$ cat src/rtl/iopmp_pkg.sv
// Shared IOPMP types: entry address modes, permission bits and sequential checker FSM states.
package iopmp_pkg;

  typedef enum logic [1:0] {
    OFF   = 2'd0,
    TOR   = 2'd1,
    NA4   = 2'd2,
    NAPOT = 2'd3
  } iopmp_addr_mode_t;

  typedef struct packed {
    logic w;
    logic r;
  } iopmp_perm_t;

  typedef enum logic [1:0] {
    IDLE,
    WALK,
    RESP
  } iopmp_chk_state_e;

endpackage

$ cat src/rtl/pmp_entry.sv
// Combinational address matcher for a single IOPMP entry (OFF/TOR/NA4/NAPOT).
module pmp_entry
  import iopmp_pkg::*;
#(
  parameter int unsigned PLEN    = 56,
  parameter int unsigned PMP_LEN = 54
) (
  input  logic [PLEN-1:0]    addr_i,
  input  logic [PMP_LEN-1:0] conf_addr_i,
  input  logic [PMP_LEN-1:0] conf_addr_prev_i,
  input  iopmp_addr_mode_t   mode_i,
  output logic               match_o
);

  logic [PMP_LEN-1:0] napot_mask;

  always_comb begin
    // Trailing ones plus the first zero above them select the NAPOT region size.
    napot_mask = conf_addr_i ^ (conf_addr_i + 1'b1);
    match_o    = 1'b0;
    unique case (mode_i)
      OFF:   match_o = 1'b0;
      TOR:   match_o = (addr_i >= {conf_addr_prev_i, 2'b00}) && (addr_i < {conf_addr_i, 2'b00});
      NA4:   match_o = (addr_i[PLEN-1:2] == conf_addr_i);
      NAPOT: match_o = ((addr_i[PLEN-1:2] ^ conf_addr_i) & ~napot_mask) == '0;
      default: match_o = 1'b0;
    endcase
  end

endmodule

$ cat config.mk
export PLATFORM = ihp-sg13g2
export DESIGN_NAME = pmp_entry
export DESIGN_NICKNAME = d
export VERILOG_FILES = /design/src/rtl/iopmp_pkg.sv /design/src/rtl/pmp_entry.sv
export SDC_FILE = /design/constraint.sdc
export NUM_CORES = 1
export LEC_CHECK = 0
export BUFFER_PORTS_ARGS = -buffer_cell sg13g2_buf_4
export CAP_MARGIN = 40
export CORE_ASPECT_RATIO = 2
export CORE_MARGIN = 20
export CORE_UTILIZATION = 54
export DETAILED_ROUTE_END_ITERATION = 10
export GPL_TIMING_DRIVEN = 0
export MAX_ROUTING_LAYER = Metal4
export PLACE_DENSITY = 0.9
export SETUP_SLACK_MARGIN = 0.05
export SYNTH_ARGS = -nofsm -noshare
export SYNTH_HDL_FRONTEND = slang
export SYNTH_SLANG_ARGS = --single-unit
$ cat constraint.sdc
create_clock -name vclk -period 2.75
set_input_delay 0.4125 -clock vclk [all_inputs]
set_output_delay 0.4125 -clock vclk [all_outputs]
set_load 0.01 [all_outputs]
==> results_dict.tcl <==
set metrics [dict create \
    hold_path.class "in -> out" \
    p_sw_mw 0.226 \
    initial_core_util_pct 55.8 \
    avgSynthCellArea_um2 9.40 \
    pg_seq_mw 0 \
    syn_inst 655 \
    post_drt_via_cell_ratio 6.51 \
    flops_and_latches 0 \
    pwr-share-comb_pct 100.0 \
    internal_power_mw 0.235 \
    ir_drop_uv 701 \
    ant_nets 0 \
    cap_violations 0 \
    arrival_ns 2.22 \
    cp-start-kind "input port" \
    power_frac_seq_pct 0 \
    crit_chain "buf_4, and4_2, nand4_1, buf_2, nor4_2, nand4_1, buf_1, o21ai_1, a22oi_1, nor4_2, and4_1, a21oi_2, o21ai_1, buf_4" \
    drv_fanout 0 \
    p_comb_mw 0.461 \
    yosysWarnings 0 \
    ys_types 30 \
    slowest_delay_ns 0.21 \
    synthTopCellsByArea "o21ai_1 9.7%, nand2b_1 9.1%, nand2_1 8.8%, xor2_1 6.8%, xnor2_1 6.4%" \
    synth.top_cell.area_share_pct 9.72 \
    min_from "mode_i[1]" \
    fin_nets 980 \
    tightest_slew_ns 0.288 \
    grt.total_usage_pct 16.6 \
    fin_util_pct 76.9 \
    n_tap_cell 0 \
    die_h_um 191 \
    crit_fanout 5 \
    p_leak_nw 207 \
    hold_viol 0 \
    grt_pass1_vias 4549 \
    power_density_nw_per_um2 54.4 \
    rsz0062_at_grt "true" \
    dp_hpwl_mm 18.2 \
    drive_above_1_share_pct 19.8 \
    finalCriticalPeriod_ns 2.64 \
    p_total_mw 0.461 \
    die-area_um2 22100 \
    fmax_mhz 379 \
    syn_nets 821 \
    clkbuf_count 0 \
    grt_max_degree 9 \
    drt_iter0_drc 434 \
    power_leader "combinational logic" \
    synth-seq-area-share_pct 0 \
    syn_area_um2 6160 \
    critPathSlowestCell "nand4_1" \
    status "finished, final reports clean" \
    end_kind "output port" \
    rows 39 \
    grt_pass1_wl_mm 30.2 \
    yosysTopAreaCell "o21ai_1" \
    wirelength_mm 20.4 \
    core_um2 11000 \
    drc 0 \
    slew_headroom_pct 88.5 \
    swShare_pct 48.9 \
    area_growth_pct 37.8 \
    regArea_um2 0 \
    die_x_um 116 \
    hold-worst-slack_ns 1.16 \
    antenna_cells 0 \
    antenna_found_initial 0 \
    slew_violations 0 \
    detail_route.wl_per_cell_um 25.2 \
    final-setup-viol-count 0 \
    numPortBuffers 144 \
    required_ns 2.34 \
    grt-ovfl-total 0 \
    vias 5288 \
    ios 167 \
    first_pass_iters 5 \
    globalplace.congestion 0.693 \
    ctsHoldBuffers 0 \
    setup.worst_path.class "in -> out" \
    min_period_over_period_pct 95.9 \
    startpoint "conf_addr_i[9]" \
]
cell families after synthesis:
group	after synthesis	share of synthesized area (%)
AND/OR/NAND/NOR	349	51.6
buffers and inverters	94	9.40
AO/OA/AOI/OAI	156	25.8
XOR/XNOR	56	13.2
layout by cell type, fill, tap and decap left out, types with 2 or more instances in the layout:
cell      count
buf_8         4
buf_2         4
and4_1        7
xnor2_1      27
inv_1        71
nand2_1      75
nor4_2        5
nand3b_1      7
a221oi_1     15
or2_1         3
a21o_1       14
nor3_1       28
buf_1        29
a21oi_1      37
o21ai_1      66
nor2b_1      37
xor2_1       29
and4_2        2
a22oi_1      23
and3_1        4
nor2_1       42
nand2b_1     62
or4_1         3
buf_4       141
nor4_1       21
nand4_1      24
nand3_1      16
buf_16        2
and2_1       10
path summary, 6_finish.rpt:
kind                      end  slack (ns)  depth (start not counted)
worst max-delay path  match_o        0.11                         14
worst min-delay path  match_o        1.16                          6
area by class of cell:
type / instances / area [um^2]
multi-input cells: 561 / 5620
fillers: 613 / 2550
repair buffers: 157 / 2280
inverters: 71 / 386
plain buffers: 23 / 203
layer usage:
| metal | GRT usage (%) | part of all wire, % | wire, um | vias to the layer above |
|---|---|---|---|---|
| Metal1 | - | - | - | 2596 |
| Metal3 | 11.9 | 31 | 6310 | 324 |
| Metal5 | - | 0 | 0 | - |
| Metal2 | 38.6 | 59 | 12000 | 2368 |
| Metal4 | 1.05 | 10 | 2110 | 0 |
worst max-delay path, delay by kind of cell:
kind            cells  cell delay [ns]
simple gates        6             1.00
compound gates      4             0.34
buf+inv             4             0.45
what timing repair did:
item                       4_1_cts  5_1_grt
gates cloned                     0        0
resized for setup                2       14
hold endpoints to repair         0        0
setup buffers                    3        9
setup endpoints to repair        1        1
pin swaps                        2       15
Yosys cell counts:
cell	count
nand2b_1	62
inv_1	71
nand4_1	24
and4_2	1
or2_1	3
nor2_1	43
and3_1	4
nand2_1	75
nor2b_1	37
xor2_1	29
or3_1	1
nor4_1	24
a21o_1	14
or4_1	3
a21oi_1	38
nor3_1	28
a22oi_1	23
nand3_1	16
o21ai_1	66
buf_1	20
buf_8	1
xnor2_1	27
nand3b_1	7
and2_1	10
buf_2	1
nor4_2	2
a221oi_1	15
and2_2	1
buf_4	1
and4_1	8
power groups by stage:
stage	logic (mW)	clock network, mW	registers (mW)
after floorplan	0.236	0	0
after global placement	0.429	0	0
after detailed placement	0.443	0	0
after CTS	0.445	0	0
after global routing	0.499	0	0
metrics by stage:
| stage | TNS [ns] | std cells | setup slack [ns] | cell area [um^2] |
|---|---|---|---|---|
| 2_1_floorplan | 0 | 655 | 0.370 | 6160 |
| 3_3_place_gp | -0.149 | 799 | -0.149 | 8250 |
| 3_5_place_dp | -0.197 | 800 | -0.197 | 8260 |
| 4_1_cts | 0 | 803 | 0.0569 | 8280 |
| 5_1_grt | -0.0103 | 812 | -0.0103 | 8490 |
| 6_report | 0 | 812 | 0.113 | 8490 |
Power figures use the tool's default switching activity.
